===== src/rtl/artemis_ddr3_port_client_if.sv =====
// Command/write/read FIFO set of one bidirectional DDR3 controller port.
// The client drives the master side; the controller port model drives the slave side.
interface artemis_ddr3_port_client_if;
  logic        cmd_en;
  logic [2:0]  cmd_instr;
  logic [5:0]  cmd_bl;
  logic [29:0] cmd_byte_addr;
  logic        cmd_full;
  logic        wr_en;
  logic [3:0]  wr_mask;
  logic [31:0] wr_data;
  logic        wr_full;
  logic        wr_underrun;
  logic        wr_error;
  logic        rd_en;
  logic [31:0] rd_data;
  logic        rd_empty;
  logic        rd_overflow;
  logic        rd_error;

  modport master (
    output cmd_en, cmd_instr, cmd_bl, cmd_byte_addr, wr_en, wr_mask, wr_data, rd_en,
    input  cmd_full, wr_full, wr_underrun, wr_error, rd_data, rd_empty, rd_overflow, rd_error
  );
  modport slave (
    input  cmd_en, cmd_instr, cmd_bl, cmd_byte_addr, wr_en, wr_mask, wr_data, rd_en,
    output cmd_full, wr_full, wr_underrun, wr_error, rd_data, rd_empty, rd_overflow, rd_error
  );
endinterface


===== src/rtl/artemis_ddr3_port_client.sv =====
// User-side DDR3 port master: one request becomes a wr-FIFO fill plus command,
// or a command plus rd-FIFO drain onto a valid/ready stream.
module artemis_ddr3_port_client #(
  parameter int MAX_WORDS  = 64,
  parameter int RD_TIMEOUT = 4096
) (
  input  logic        clk,
  input  logic        rst,
  input  logic        calibration_done,
  input  logic        req_en,
  input  logic        req_write,
  input  logic [29:0] req_addr,
  input  logic [6:0]  req_count,
  output logic        busy,
  output logic        done,
  output logic        error,
  input  logic [31:0] wdata,
  input  logic        wdata_valid,
  output logic        wdata_ready,
  output logic [31:0] rdata,
  output logic        rdata_valid,
  input  logic        rdata_ready,
  artemis_ddr3_port_client_if.master ddr
);
  localparam int TW = $clog2(RD_TIMEOUT + 1);

  typedef enum logic [2:0] {IDLE, WR_FILL, WR_CMD, RD_CMD, RD_DRAIN, FINISH} state_t;

  state_t          state;
  logic [6:0]      cnt;
  logic [6:0]      wcnt;
  logic [TW-1:0]   tcnt;
  logic            fault;
  logic            bad_req;

  assign fault   = ddr.wr_underrun | ddr.wr_error | ddr.rd_overflow | ddr.rd_error;
  assign bad_req = (req_addr[1:0] != 2'b00) || (req_count == 7'd0) ||
                   (int'(req_count) > MAX_WORDS);

  // FINISH is the done cycle, so busy is already low there.
  assign busy = (state != IDLE) && (state != FINISH);

  // A fault in the command cycle must not let the push through.
  assign ddr.cmd_en        = ((state == WR_CMD) || (state == RD_CMD)) && !ddr.cmd_full && !fault;
  assign wdata_ready       = (state == WR_FILL) && !ddr.wr_full;
  assign ddr.wr_en         = wdata_ready && wdata_valid;
  assign ddr.wr_data       = wdata;
  assign ddr.wr_mask       = 4'b0000;
  assign rdata             = ddr.rd_data;
  assign rdata_valid       = (state == RD_DRAIN) && !ddr.rd_empty;
  assign ddr.rd_en         = rdata_valid && rdata_ready;

  always_ff @(posedge clk or negedge rst) begin
    if (!rst) begin
      state             <= IDLE;
      cnt               <= '0;
      wcnt              <= '0;
      tcnt              <= '0;
      done              <= 1'b0;
      error             <= 1'b0;
      ddr.cmd_instr     <= '0;
      ddr.cmd_bl        <= '0;
      ddr.cmd_byte_addr <= '0;
    end else begin
      done  <= 1'b0;
      error <= 1'b0;
      if (busy && fault) begin
        error <= 1'b1;
        state <= IDLE;
      end else begin
        case (state)
          IDLE: if (req_en && calibration_done) begin
            cnt               <= req_count;
            wcnt              <= '0;
            tcnt              <= '0;
            ddr.cmd_instr     <= req_write ? 3'b000 : 3'b001;
            ddr.cmd_bl        <= 6'(req_count - 7'd1);
            ddr.cmd_byte_addr <= req_addr;
            if (bad_req) error <= 1'b1;
            else         state <= req_write ? WR_FILL : RD_CMD;
          end
          WR_FILL: if (ddr.wr_en) begin
            wcnt <= wcnt + 7'd1;
            if (wcnt + 7'd1 == cnt) state <= WR_CMD;
          end
          WR_CMD: if (ddr.cmd_en) begin
            state <= FINISH;
            done  <= 1'b1;
          end
          RD_CMD: if (ddr.cmd_en) begin
            state <= RD_DRAIN;
            wcnt  <= '0;
            tcnt  <= '0;
          end
          RD_DRAIN: if (ddr.rd_en) begin
            wcnt <= wcnt + 7'd1;
            tcnt <= '0;
            if (wcnt + 7'd1 == cnt) begin
              state <= FINISH;
              done  <= 1'b1;
            end
          end else if (ddr.rd_empty) begin
            // Registered error lands exactly RD_TIMEOUT cycles after the command push cycle.
            if (tcnt == TW'(RD_TIMEOUT - 2)) begin
              error <= 1'b1;
              state <= IDLE;
            end else begin
              tcnt <= tcnt + TW'(1);
            end
          end
          FINISH:  state <= IDLE;
          default: state <= IDLE;
        endcase
      end
    end
  end
endmodule


===== src/flat_wrapper.sv =====
// flat-port wrapper written by rule: the top's interface ports become plain ports
module artemis_ddr3_port_client_flat 
#(
  parameter int MAX_WORDS  = 64,
  parameter int RD_TIMEOUT = 4096
)
  (clk, rst, calibration_done, req_en, req_write, req_addr, req_count, busy, done, error, wdata, wdata_valid, wdata_ready, rdata, rdata_valid, rdata_ready, ddr_cmd_en, ddr_cmd_instr, ddr_cmd_bl, ddr_cmd_byte_addr, ddr_wr_en, ddr_wr_mask, ddr_wr_data, ddr_rd_en, ddr_cmd_full, ddr_wr_full, ddr_wr_underrun, ddr_wr_error, ddr_rd_data, ddr_rd_empty, ddr_rd_overflow, ddr_rd_error);
  artemis_ddr3_port_client_if ddr_i ();
  input  logic clk;
  input  logic rst;
  input  logic calibration_done;
  input  logic req_en;
  input  logic req_write;
  input  logic [29:0] req_addr;
  input  logic [6:0] req_count;
  output logic busy;
  output logic done;
  output logic error;
  input  logic [31:0] wdata;
  input  logic wdata_valid;
  output logic wdata_ready;
  output logic [31:0] rdata;
  output logic rdata_valid;
  input  logic rdata_ready;
  output wire logic [$bits(ddr_i.cmd_en)-1:0] ddr_cmd_en;
  output wire logic [$bits(ddr_i.cmd_instr)-1:0] ddr_cmd_instr;
  output wire logic [$bits(ddr_i.cmd_bl)-1:0] ddr_cmd_bl;
  output wire logic [$bits(ddr_i.cmd_byte_addr)-1:0] ddr_cmd_byte_addr;
  output wire logic [$bits(ddr_i.wr_en)-1:0] ddr_wr_en;
  output wire logic [$bits(ddr_i.wr_mask)-1:0] ddr_wr_mask;
  output wire logic [$bits(ddr_i.wr_data)-1:0] ddr_wr_data;
  output wire logic [$bits(ddr_i.rd_en)-1:0] ddr_rd_en;
  input wire logic [$bits(ddr_i.cmd_full)-1:0] ddr_cmd_full;
  input wire logic [$bits(ddr_i.wr_full)-1:0] ddr_wr_full;
  input wire logic [$bits(ddr_i.wr_underrun)-1:0] ddr_wr_underrun;
  input wire logic [$bits(ddr_i.wr_error)-1:0] ddr_wr_error;
  input wire logic [$bits(ddr_i.rd_data)-1:0] ddr_rd_data;
  input wire logic [$bits(ddr_i.rd_empty)-1:0] ddr_rd_empty;
  input wire logic [$bits(ddr_i.rd_overflow)-1:0] ddr_rd_overflow;
  input wire logic [$bits(ddr_i.rd_error)-1:0] ddr_rd_error;
  assign ddr_cmd_en = ddr_i.cmd_en;
  assign ddr_cmd_instr = ddr_i.cmd_instr;
  assign ddr_cmd_bl = ddr_i.cmd_bl;
  assign ddr_cmd_byte_addr = ddr_i.cmd_byte_addr;
  assign ddr_wr_en = ddr_i.wr_en;
  assign ddr_wr_mask = ddr_i.wr_mask;
  assign ddr_wr_data = ddr_i.wr_data;
  assign ddr_rd_en = ddr_i.rd_en;
  assign ddr_i.cmd_full = ddr_cmd_full;
  assign ddr_i.wr_full = ddr_wr_full;
  assign ddr_i.wr_underrun = ddr_wr_underrun;
  assign ddr_i.wr_error = ddr_wr_error;
  assign ddr_i.rd_data = ddr_rd_data;
  assign ddr_i.rd_empty = ddr_rd_empty;
  assign ddr_i.rd_overflow = ddr_rd_overflow;
  assign ddr_i.rd_error = ddr_rd_error;
  artemis_ddr3_port_client #(.MAX_WORDS(MAX_WORDS), .RD_TIMEOUT(RD_TIMEOUT)) u_core (.clk(clk), .rst(rst), .calibration_done(calibration_done), .req_en(req_en), .req_write(req_write), .req_addr(req_addr), .req_count(req_count), .busy(busy), .done(done), .error(error), .wdata(wdata), .wdata_valid(wdata_valid), .wdata_ready(wdata_ready), .rdata(rdata), .rdata_valid(rdata_valid), .rdata_ready(rdata_ready), .ddr(ddr_i));
endmodule

===== config.mk =====
export PLATFORM = asap7
export DESIGN_NAME = artemis_ddr3_port_client_flat
export DESIGN_NICKNAME = d
export VERILOG_FILES = /design/src/rtl/artemis_ddr3_port_client_if.sv /design/src/rtl/artemis_ddr3_port_client.sv /design/src/flat_wrapper.sv
export SDC_FILE = /design/constraint.sdc
export NUM_CORES = 1
export LEC_CHECK = 0
export BUFFER_PORTS_ARGS = -buffer_cell BUFx2_ASAP7_75t_R
export CAP_MARGIN = 25
export CORE_ASPECT_RATIO = 1.2
export CORE_UTILIZATION = 43
export CORNER = BC
export DETAILED_ROUTE_END_ITERATION = 12
export PLACE_DENSITY = 0.84
export SETUP_SLACK_MARGIN = 30.0
export SLEW_MARGIN = 30
export SYNTH_ARGS = -nofsm -noshare
export SYNTH_HDL_FRONTEND = slang
export SYNTH_SLANG_ARGS = --single-unit

===== constraint.sdc =====
# times in ps, capacitances in fF
create_clock -name clk -period 670 [get_ports clk]
set_input_delay 33.5 -clock clk [delete_from_list [all_inputs] [get_ports clk]]
set_output_delay 33.5 -clock clk [all_outputs]
set_load 2 [all_outputs]

==> results of run 1 <==
-- synthesized netlist by cell type --
library cell	instances
AND2x2	39
AND3x1	16
AND4x1	3
AND5x1	1
AO21x1	65
AO21x2	1
AO22x1	3
AO31x2	1
AO32x1	3
AOI21x1	9
BUFx2	84
BUFx3	1
BUFx4f	1
BUFx6f	1
DFFASRHQNx1	69
INVx1	66
NAND2x1	17
NOR2x1	14
NOR3x1	3
OA211x2	3
OA21x2	13
OAI21x1	9
OR2x2	7
OR2x6	1
OR3x1	11
OR3x2	2
OR4x1	6
OR5x1	4
TIEHIx1	1
TIELOx1	1
XNOR2x2	12
XOR2x2	4
-- logic make-up after synthesis --
family                 count (synthesis)  synth area share [%]
buffers and inverters                153                  15.6
AND/OR/NAND/NOR                      124                  19.0
AO/OA/AOI/OAI                        107                  17.5
flip-flops                            69                  43.5
XOR/XNOR                              16                  4.26
other                                  2                 0.145
-- flip-flops by register name (all words and copies together) (netlist names) --
name and flops:
u_core.state 3, u_core.ddr.cmd_byte_addr 30, u_core.tcnt 13, u_core.wcnt 7, u_core.error 1, u_core.ddr.cmd_instr 1
u_core.ddr.cmd_bl 6, u_core.done 1, u_core.cnt 7
-- cell type report --
class / instances / area, µm²
fill: 661 / 67.1
tie: 75 / 3.28
timing repair buffer: 101 / 7.81
tap: 94 / 2.74
clock inverter: 5 / 0.467
inverter: 66 / 2.89
clock buffer: 11 / 1.39
multi-input combinational: 247 / 24.6
sequential: 69 / 26.2
-- layer usage --
metal	global-route usage (%)	vias to the layer above	part of all wire [%]	wire length, µm
M7	0	-	0	0
M6	0.605	0	0.69	8
M5	2.87	36	6.2	72
M4	3.57	150	13	149
M3	14.8	292	47	551
M2	15.1	2189	33	383
M1	-	1567	-	-
-- power groups by stage --
stage	Clock [mW]	Sequential, mW	Combinational [mW]
2_1_floorplan	0	0.255	0.293
3_3_place_gp	0	0.265	0.344
3_5_place_dp	0	0.266	0.350
4_1_cts	0.120	0.262	0.352
5_1_grt	0.124	0.265	0.368
6_report	0.120	0.262	0.352
-- stage by stage --
| step | setup WS, ps | std cells |
|---|---|---|
| 6_report | 395 | 668 |
| 4_1_cts | 395 | 664 |
| 3_3_place_gp | 405 | 647 |
| 3_5_place_dp | 398 | 647 |
| 2_1_floorplan | 438 | 544 |
| 5_1_grt | 387 | 668 |
-- repair_timing --
| item | CTS | global route |
|---|---|---|
| hold buffers | 1 | 2 |
| hold endpoints to repair | 1 | 4 |
| setup endpoints to repair | 0 | 0 |
-- how the worst max path moves through the flow --
stage | start | to | slack (ps) | cells after the start
after floorplan | u_core.tcnt[1] | u_core.tcnt[10] | 438 | 7
after global placement | u_core.state[2] | u_core.cnt[0] | 405 | 5
after detailed placement | u_core.state[2] | u_core.cnt[0] | 398 | 5
after CTS | u_core.state[2] | u_core.cnt[0] | 395 | 5
after global routing | u_core.state[2] | u_core.ddr.cmd_byte_addr[1] | 387 | 5
final | u_core.state[2] | u_core.ddr.cmd_byte_addr[15] | 395 | 5
==> impl_results.md, run 1 <==
- Count of cell types in the netlist: 32
- Number of synthesis warnings: 1
- Peak Freq: roughly 3.6 GHz
- Initial Utilization: around 44%
- Final setup fails: 0
- Area of the core: 136 µm²
- CP Launch Type: register
- Synth area leader: DFFASRHQNx1
- Floorplan row count: 47
- # IOs: 230
- Hold Crit Depth: 2
- Combinational fraction of design power: 48.0%
- Grt total ovfl: 0
- Mean post-synth cell area: ~0.13 µm²
- Crit path buf inv count: 1
- Postcts setup bufs: 0
- Largest net degree at the start of global routing: 70
- WHS: about 1.3 ps
- Area share of the largest cell type after synthesis: 43.5%
- P per Cell Area: around 11000 nW/µm²
- Slowest-stage cell, CP: DFFASRHQNx1
- Mapped Cells: 471
- Reg2reg start: u_core.state[2]
- Most frequent CP cell: AND3x1
- Area delta synth->final: 15.2%
- Clock Power Share: around 16%
- # diodes: 0
- Final Slew Violations: 0
- Net Sw Power: between 200 and 300 µW
- Worst vdd ir: 2410 µV
- Delay-heaviest family, CP: simple AND/OR/NAND/NOR gates
- Vias in the first global route: slightly above 4000
- Final core utilization: between 50% and 60%
- Worst slew margin: roughly two fifths
- Most frequent cells in the layout: BUFx2 (98), DFFASRHQNx1 (69), TIEHIx1 (69), INVx1 (66), AO21x1 (65)
- Int Pwr: approximately 450 µW
- Worst Path Required: about 700 ps
- Longest Clk Path Bufs: 2
- Share of layout cells above drive strength 1: a little over a third
- Top cells by area, synth: DFFASRHQNx1 (43%), BUFx2 (10%), AO21x1 (9.4%)
- Overall power: about 730 µW
- Hold Startpoint: req_count[3]
- Clock slew at reported path FFs: 18 ps
- Clock Tree Root: BUFx4
- CTS Buf Count: 9
- Setup crit end kind: register
- Depth of the CTS H-tree: 3
- Tcrit/Tclk final: roughly two fifths
- Lkg Pwr: approximately 33 nW
- Gr usage total: 7.48%
- Commonest non-fill, non-tap cell in the layout: BUFx2
- Critical setup path kind: register to register
- Critical Path Fanout Max: 28
- Setup Skew: 3.16 ps
- Iter 0 DRT Violations: between 100 and 150
- Worst R2R Setup Slack: ~400 ps
- Critical path's largest stage delay: approximately 73 ps
- Sequential share of the synthesized area: between 40% and 50%
- Routed vias/inst: roughly 6.3
- Sw Share: 38.2%
- Syn Std Cell Area: roughly 60 µm²
- Worst slew pin tran: ~190 ps
- Fin area: slightly below 70 µm²
- RePlAce Congestion: ~0.56
- R2R depth: 5
- Drt wl/cell: approximately 1.7 µm
- IO Port Bufs: 95
- Nets@finish: roughly 680
- HP Class: input pin to register
- Seq cells post-synth: between 60 and 70
- Status: finished clean
- DP Wirelength: 913 µm
- Worst Path Arrival: 310 ps
- DRT Wirelength: 1160 µm
- Die ar.: 191 µm²
- Clk Latency, worst-skew pair: between 40 and 50 ps
- Reg power frac: 35.7%
- Hold violation total from the final report: 0
- DR DRC count: 0
- Chip height: roughly 15 µm
- Via Count: 4234
- Clock sinks: 69
- Post-DP Area: about 67 µm²
- Sum of negative setup slack: 0 ps
- Final antenna-violating net count: 0
- Length of the first detailed-routing pass in iterations: 4
- CTS tree: built
- Final min period: between 200 and 300 ps
- Reg-to-reg critical path endpoint: u_core.ddr.cmd_byte_addr[15]
- RSZ-0062 raised after global routing: false
- Post-CTS Resized: 0
- Global-route wire length before repair: ~1900 µm
- CP cell instances: AND3x1, AND3x1, BUFx3, AND2x2, AO21x1
- Die Width: ~13 µm
- Hold EP: u_core.cnt[3]
- Max-cap violations: 0
Note: power is estimated with default switching activity, not from simulation.
==> run 2: changes to the inputs <==
Settings changed: PLACE_DENSITY 0.84 to 0.87.
Clock period 670 ps to 234 ps, I/O delays scaled along.
==> run 2 against run 1 <==
  * Sequential share of layout area fell by 4.8 points
  * Core utilization grew 7.5 points
  * Highest routed layer is now M7
  * Sequential cell count did not move
  * Register-to-register slack got worse by 380 ps
  * Largest cell class unchanged
  * Combinational power grew to 3.5 times the previous value
  * Global-route usage is 1.5 points higher
==> impl_results.md, run 2 (synthesis results as in run 1) <==
- Worst R2R Setup Slack: 11 ps
- Int Pwr: 1.40 mW
- Sum of negative setup slack: 0 ps
- Critical Path Fanout Max: 5
- Depth of the CTS H-tree: 3
- Chip height: roughly 15 µm
- CP Launch Type: register
- Area of the core: roughly 140 µm²
- Hold EP: u_core.ddr.cmd_byte_addr[0]
- Die Width: around 13 µm
- Max-cap violations: 0
- Die ar.: between 150 and 200 µm²
- Delay-heaviest family, CP: simple AND/OR/NAND/NOR gates
- Longest Clk Path Bufs: 2
- Hold Startpoint: req_addr[0]
- Tcrit/Tclk final: 95.3%
- DRT Wirelength: around 1400 µm
- Sw Share: 37.6%
- Crit path buf inv count: 0
- Nets@finish: just over 800
- Share of layout cells above drive strength 1: between 40 and 50%
- Final core utilization: about three fifths
- Registers with the most flip-flops: u_core.ddr.cmd_byte_addr: 30 flops, u_core.tcnt: 13 flops
- Net Sw Power: approximately 840 µW
- CTS Buf Count: 9
- P per Cell Area: roughly 28000 nW/µm²
- Via Count: around 5000
- RSZ-0062 raised after global routing: true
- Hold Crit Depth: 4
- Most frequent cells in the layout: BUFx2 (173), DFFASRHQNx1 (69), TIEHIx1 (69), INVx1 (65), AO21x1 (64)
- Commonest non-fill, non-tap cell in the layout: BUFx2
- Hold violation total from the final report: 0
- DR DRC count: 0
- Routed vias/inst: about 6.3
- CP cell instances: OR3x1, XNOR2x2, XNOR2x2, OR5x1, AO21x2, AO21x1, AO21x1
- Slowest-stage cell, CP: DFFASRHQNx1
- Worst vdd ir: 10800 µV
- Combinational fraction of design power: between 50% and 60%
- Area delta synth->final: 32.1%
- Largest net degree at the start of global routing: 36
- Final antenna-violating net count: 0
- # IOs: 230
- Setup crit end kind: register
- Setup Skew: 3.35 ps
- IO Port Bufs: 95
- Final min period: between 200 and 250 ps
- DP Wirelength: about 950 µm
- Iter 0 DRT Violations: 86
- Worst Path Required: roughly 280 ps
- Worst slew pin tran: 106 ps
- Worst slew margin: 67.0%
- RePlAce Congestion: 0.598
- Max FFs per register: 30
- Grt total ovfl: 0
- Clock Power Share: 13.4%
- Reg-to-reg critical path endpoint: u_core.state[2]
- Reg2reg start: u_core.wcnt[0]
- Final Slew Violations: 0
- Critical setup path kind: register to register
- Clock Tree Root: BUFx4
- Length of the first detailed-routing pass in iterations: 4
- Drt wl/cell: about 1.8 µm
- Global-route wire length before repair: 2240 µm
- Reg power frac: about a third
- Floorplan row count: 47
- Worst Path Arrival: around 270 ps
- CTS tree: built
- # diodes: 0
- Status: finished clean
- Gr usage total: under 10%
- Vias in the first global route: between 4000 and 5000
- HP Class: input pin to register
- Initial Utilization: between 40% and 50%
- Final setup fails: 0
- Reg with most FFs: u_core.ddr.cmd_byte_addr
- Critical path's largest stage delay: ~48 ps
- Lkg Pwr: 43.3 nW
- R2R depth: 7
- Clock sinks: roughly 70
- Peak Freq: 4.49 GHz
- Clock slew at reported path FFs: around 17 ps
- Clk Latency, worst-skew pair: roughly 48 ps
[run 2: repair_timing]
action                                  4_1_cts  5_1_grt
setup buffers                                17        0
endpoints found under the setup margin       26       57
pin swaps                                    13        7
endpoints found under the hold margin        71        2
hold buffers                                 76        2
gates resized for setup                       7       12
[run 2: worst min-delay path: stages]
cell and delay (ps):
BUFx2 11, BUFx2 13, AND2x2 14, AO21x1 12
[run 2: cell type report]
| cell class | instances | area, µm² |
|---|---|---|
| Fill cell | 606 | 56.9 |
| Sequential cell | 69 | 26.2 |
| Multi-Input combinational cell | 247 | 25.5 |
| Timing Repair Buffer | 223 | 17.4 |
| Tie cell | 75 | 3.28 |
| Inverter | 66 | 2.90 |
| Tap cell | 94 | 2.74 |
| Clock buffer | 12 | 1.30 |
| Clock inverter | 3 | 0.248 |
[run 2: per-stage QoR]
step | total power [mW] | worst slack (ps) | area [µm²] | cells | hold slack [ps]
finish | 2.25 | 11.1 | 79.5 | 789 | 1.86
global route | 2.32 | 5.84 | 79.5 | 789 | 0.831
CTS | 2.23 | 11.5 | 78.8 | 787 | 0.118
detailed placement | 1.85 | 8.04 | 69.8 | 679 | 23.4
global placement | 1.83 | 13.3 | 69.8 | 679 | 23.4
floorplan | 1.59 | 3.64 | 63.7 | 544 | -5.20
[run 2: worst max path at each step]
stage / startpoint / to / slack, ps / cells after the start
floorplan: u_core.wcnt[1] / u_core.state[0] / 4 / 7
global placement: u_core.wcnt[2] / u_core.state[0] / 13 / 7
detailed placement: u_core.state[1] / u_core.wcnt[1] / 8 / 7
CTS: u_core.wcnt[1] / u_core.state[1] / 12 / 8
global route: u_core.wcnt[0] / u_core.state[1] / 6 / 7
finish: u_core.wcnt[0] / u_core.state[2] / 11 / 7
[run 2: per-layer routing]
layer | track usage, % | wire, µm | up-vias | share of wire (%)
M4 | 3.69 | 162 | 166 | 12
M1 | - | - | 1809 | -
M7 | 0.0889 | 1 | - | 0.071
M3 | 18.9 | 733 | 383 | 52
M6 | 0.672 | 8 | 2 | 0.57
M5 | 3.44 | 77 | 28 | 5.5
M2 | 17.1 | 417 | 2601 | 30
[run 2: power by group through the flow]
stage          registers [mW]  logic (mW)  clock network, mW
6_report                0.716        1.23              0.302
5_1_grt                 0.724        1.28              0.315
4_1_cts                 0.715        1.21              0.303
3_5_place_dp            0.733        1.12                  0
3_3_place_gp            0.730        1.10                  0
2_1_floorplan           0.731       0.857                  0
==> run 3: changes to the inputs <==
--- a/config.mk
+++ b/config.mk
@@ -7,3 +7,2 @@
 export LEC_CHECK = 0
-export BUFFER_PORTS_ARGS = -buffer_cell BUFx2_ASAP7_75t_R
 export CAP_MARGIN = 25
@@ -13,3 +12,4 @@
 export DETAILED_ROUTE_END_ITERATION = 12
-export PLACE_DENSITY = 0.87
+export DONT_BUFFER_PORTS = 1
+export PLACE_DENSITY = 0.71
 export SETUP_SLACK_MARGIN = 30.0
--- a/constraint.sdc
+++ b/constraint.sdc
@@ -4,2 +4,2 @@
 set_output_delay 11.7 -clock clk [all_outputs]
-set_load 2 [all_outputs]
+set_load 5 [all_outputs]
==> run 3 against run 2 <==
  * Combinational power is 7% higher
  * Sequential cell count unchanged
  * Wire length increased by 1.8%
  * Register-to-register slack lost 9.9 ps
  * Critical path depth stayed put
  * Sequential power increased by 1%
  * Die area unchanged
  * Clock skew rose by 0.091 ps
  * Final cell count shrank 3.7%
  * Sequential share of layout area is 0.57 points higher
  * Hold slack gained 0.69 ps
==> impl_results.md, run 3 (synthesis results as in run 1) <==
- Fill count: just under 600
- CTS tree: built
- Clock sinks: a little under 70
- CP cell instances: OR5x1, NOR2x1, XNOR2x2, OR5x1, AO21x2, AO21x1, AO21x1
- Worst R2R Setup Slack: roughly 1.2 ps
- Initial Utilization: around 44%
- Die Width: 12.8 µm
- Inst Count DP: 588
- Grt total ovfl: 0
- P per Cell Area: roughly 30000 nW/µm²
- Max-cap violations: 0
- # IOs: 230
- Peak Freq: roughly 4.3 GHz
- IO Port Bufs: 0
- Worst slew pin tran: roughly 62 ps
- Clk Latency, worst-skew pair: approximately 48 ps
- Final min period: around 230 ps
- WHS: between 2 and 3 ps
- Floorplan row count: 47
- Multi-input logic area: between 20 and 30 µm²
- Tcrit/Tclk final: 99.5%
- Chip height: ~15 µm
- Max FFs per register: 30
- Setup slack at placement: about 6.5 ps
- Reg with most FFs: u_core.ddr.cmd_byte_addr
- Fin cells: 760
- Fin area: between 70 and 80 µm²
- Status: finished clean
- CTS Buf Count: 9
- HP Class: input pin to register
- Critical setup path kind: register to register
- RePlAce Congestion: between 0.5 and 0.6
- Worst slew margin: approximately 81%
- Drt wl/cell: 1.88 µm
- Reg-to-reg critical path endpoint: u_core.state[0]
- Reg2reg start: u_core.wcnt[0]
- Setup crit end kind: register
- Share of layout cells above drive strength 1: 45.6%
- Final Slew Violations: 0
- Critical Path Fanout Max: 5
- Routed vias/inst: between 6 and 7
- Area delta synth->final: 29.8%
- Critical path destination: u_core.state[0]
- Clock slew at reported path FFs: between 15 and 20 ps
- Via Count: roughly 4800
- Sum of negative setup slack: 0 ps
- Area of the core: around 140 µm²
- Registers with the most flip-flops: u_core.ddr.cmd_byte_addr: 30 flops, u_core.tcnt: 13 flops
- Most frequent cells in the layout: BUFx2 (128), DFFASRHQNx1 (69), TIEHIx1 (69), INVx1 (64), AO21x1 (64)
- Worst vdd ir: about 8500 µV
- Global-route wire length before repair: between 2000 and 2500 µm
- Vias in the first global route: approximately 4600
- Final setup fails: 0
- R2R depth: 7
- RSZ-0062 raised after global routing: true
- Clock Tree Root: BUFx4
- DP Wirelength: ~900 µm
- Setup crit start: u_core.wcnt[0]
- Gr usage total: under 10%
- Post-DP Area: about 63 µm²
- Worst Path Arrival: ~280 ps
- Length of the first detailed-routing pass in iterations: 6
- Slowest-stage cell, CP: DFFASRHQNx1
- Largest net degree at the start of global routing: 70
- CP Launch Type: register
- Lkg Pwr: 43.2 nW
- Iter 0 DRT Violations: between 100 and 150
- # diodes: 0
- Commonest non-fill, non-tap cell in the layout: BUFx2
- DRT Wirelength: around 1400 µm
- Worst Path Required: ~280 ps
- Worst setup margin: roughly 1.2 ps
- Depth of the CTS H-tree: 3
- Longest Clk Path Bufs: 2
- Critical path's largest stage delay: 50 ps
- Die ar.: between 150 and 200 µm²
- Final antenna-violating net count: 0
- Setup Skew: about 3.4 ps
- Nets@finish: roughly 780
- DR DRC count: 0
- Reg area: 26.2 µm²
- Hold violation total from the final report: 0
## run 3: cell types whose count changed in the layout (fill, tap and decap cells not counted), moves of 2 or more
cell,before,now
AO22x1,3,1
BUFx2,173,128
INVx3,1,3
BUFx3,47,53
INVx5,0,2
AND2x4,9,3
AO22x2,0,2
BUFx16f,0,2
BUFx6f,4,9
AND2x2,30,37
## run 3: final cells by class
class                   instances  share of cell area, %
flip-flops and latches         69                   33.5
tie cells                      75                   4.20
well taps                      94                   3.51
inverters                      66                   3.75
repair buffers                192                   20.4
clock inverters                 6                  0.971
multi-input cells             248                   32.3
clock buffers                  10                   1.40
## run 3: power by group
part / switching [mW] / internal, mW / total, mW
clock network: 0.183 / 0.129 / 0.312
logic: 0.727 / 0.593 / 1.32
registers: 0.0956 / 0.630 / 0.726
## run 3: worst min-delay path by stage
| stage | end | startpoint | cells past startpoint |
|---|---|---|---|
| final | u_core.cnt[5] | req_count[5] | 4 |
| after floorplan | u_core.cnt[0] | rst | 0 |
| after global routing | u_core.cnt[5] | req_count[5] | 4 |
| after global placement | u_core.tcnt[10] | rst | 0 |
| after detailed placement | u_core.tcnt[11] | rst | 0 |
| after CTS | u_core.tcnt[0] | rdata_ready | 4 |
## run 3: timing repair
item / in CTS / in global routing
endpoints found under the hold margin: 116 / 18
gates cloned: 2 / 1
pin swaps: 21 / 17
resized for setup: 8 / 14
setup endpoints to repair: 27 / 50
hold buffers: 123 / 4
setup buffers: 19 / 5
## run 3: per-layer routing
metal  up-vias  track usage [%]  wire, µm
M7           -                0         0
M6           0             1.11        13
M5          48             3.33        82
M4         149             4.63       177
M3         345             18.9       734
M2        2470             15.7       417
M1        1751                -         -
## run 3: critical path, delay by kind of cell (launching register included)
family	cells	cell delay (ps)
flip-flops	1	50
AND/OR/NAND/NOR	3	87
AO/OA/AOI/OAI	3	63
XOR/XNOR	1	26
## run 3: metrics by stage
step	utilization, %	total power [mW]
after floorplan	-	1.74
after global placement	46.3	1.81
after detailed placement	46.3	1.83
after CTS	55.8	2.31
after global routing	57.3	2.42
final	57.3	2.36
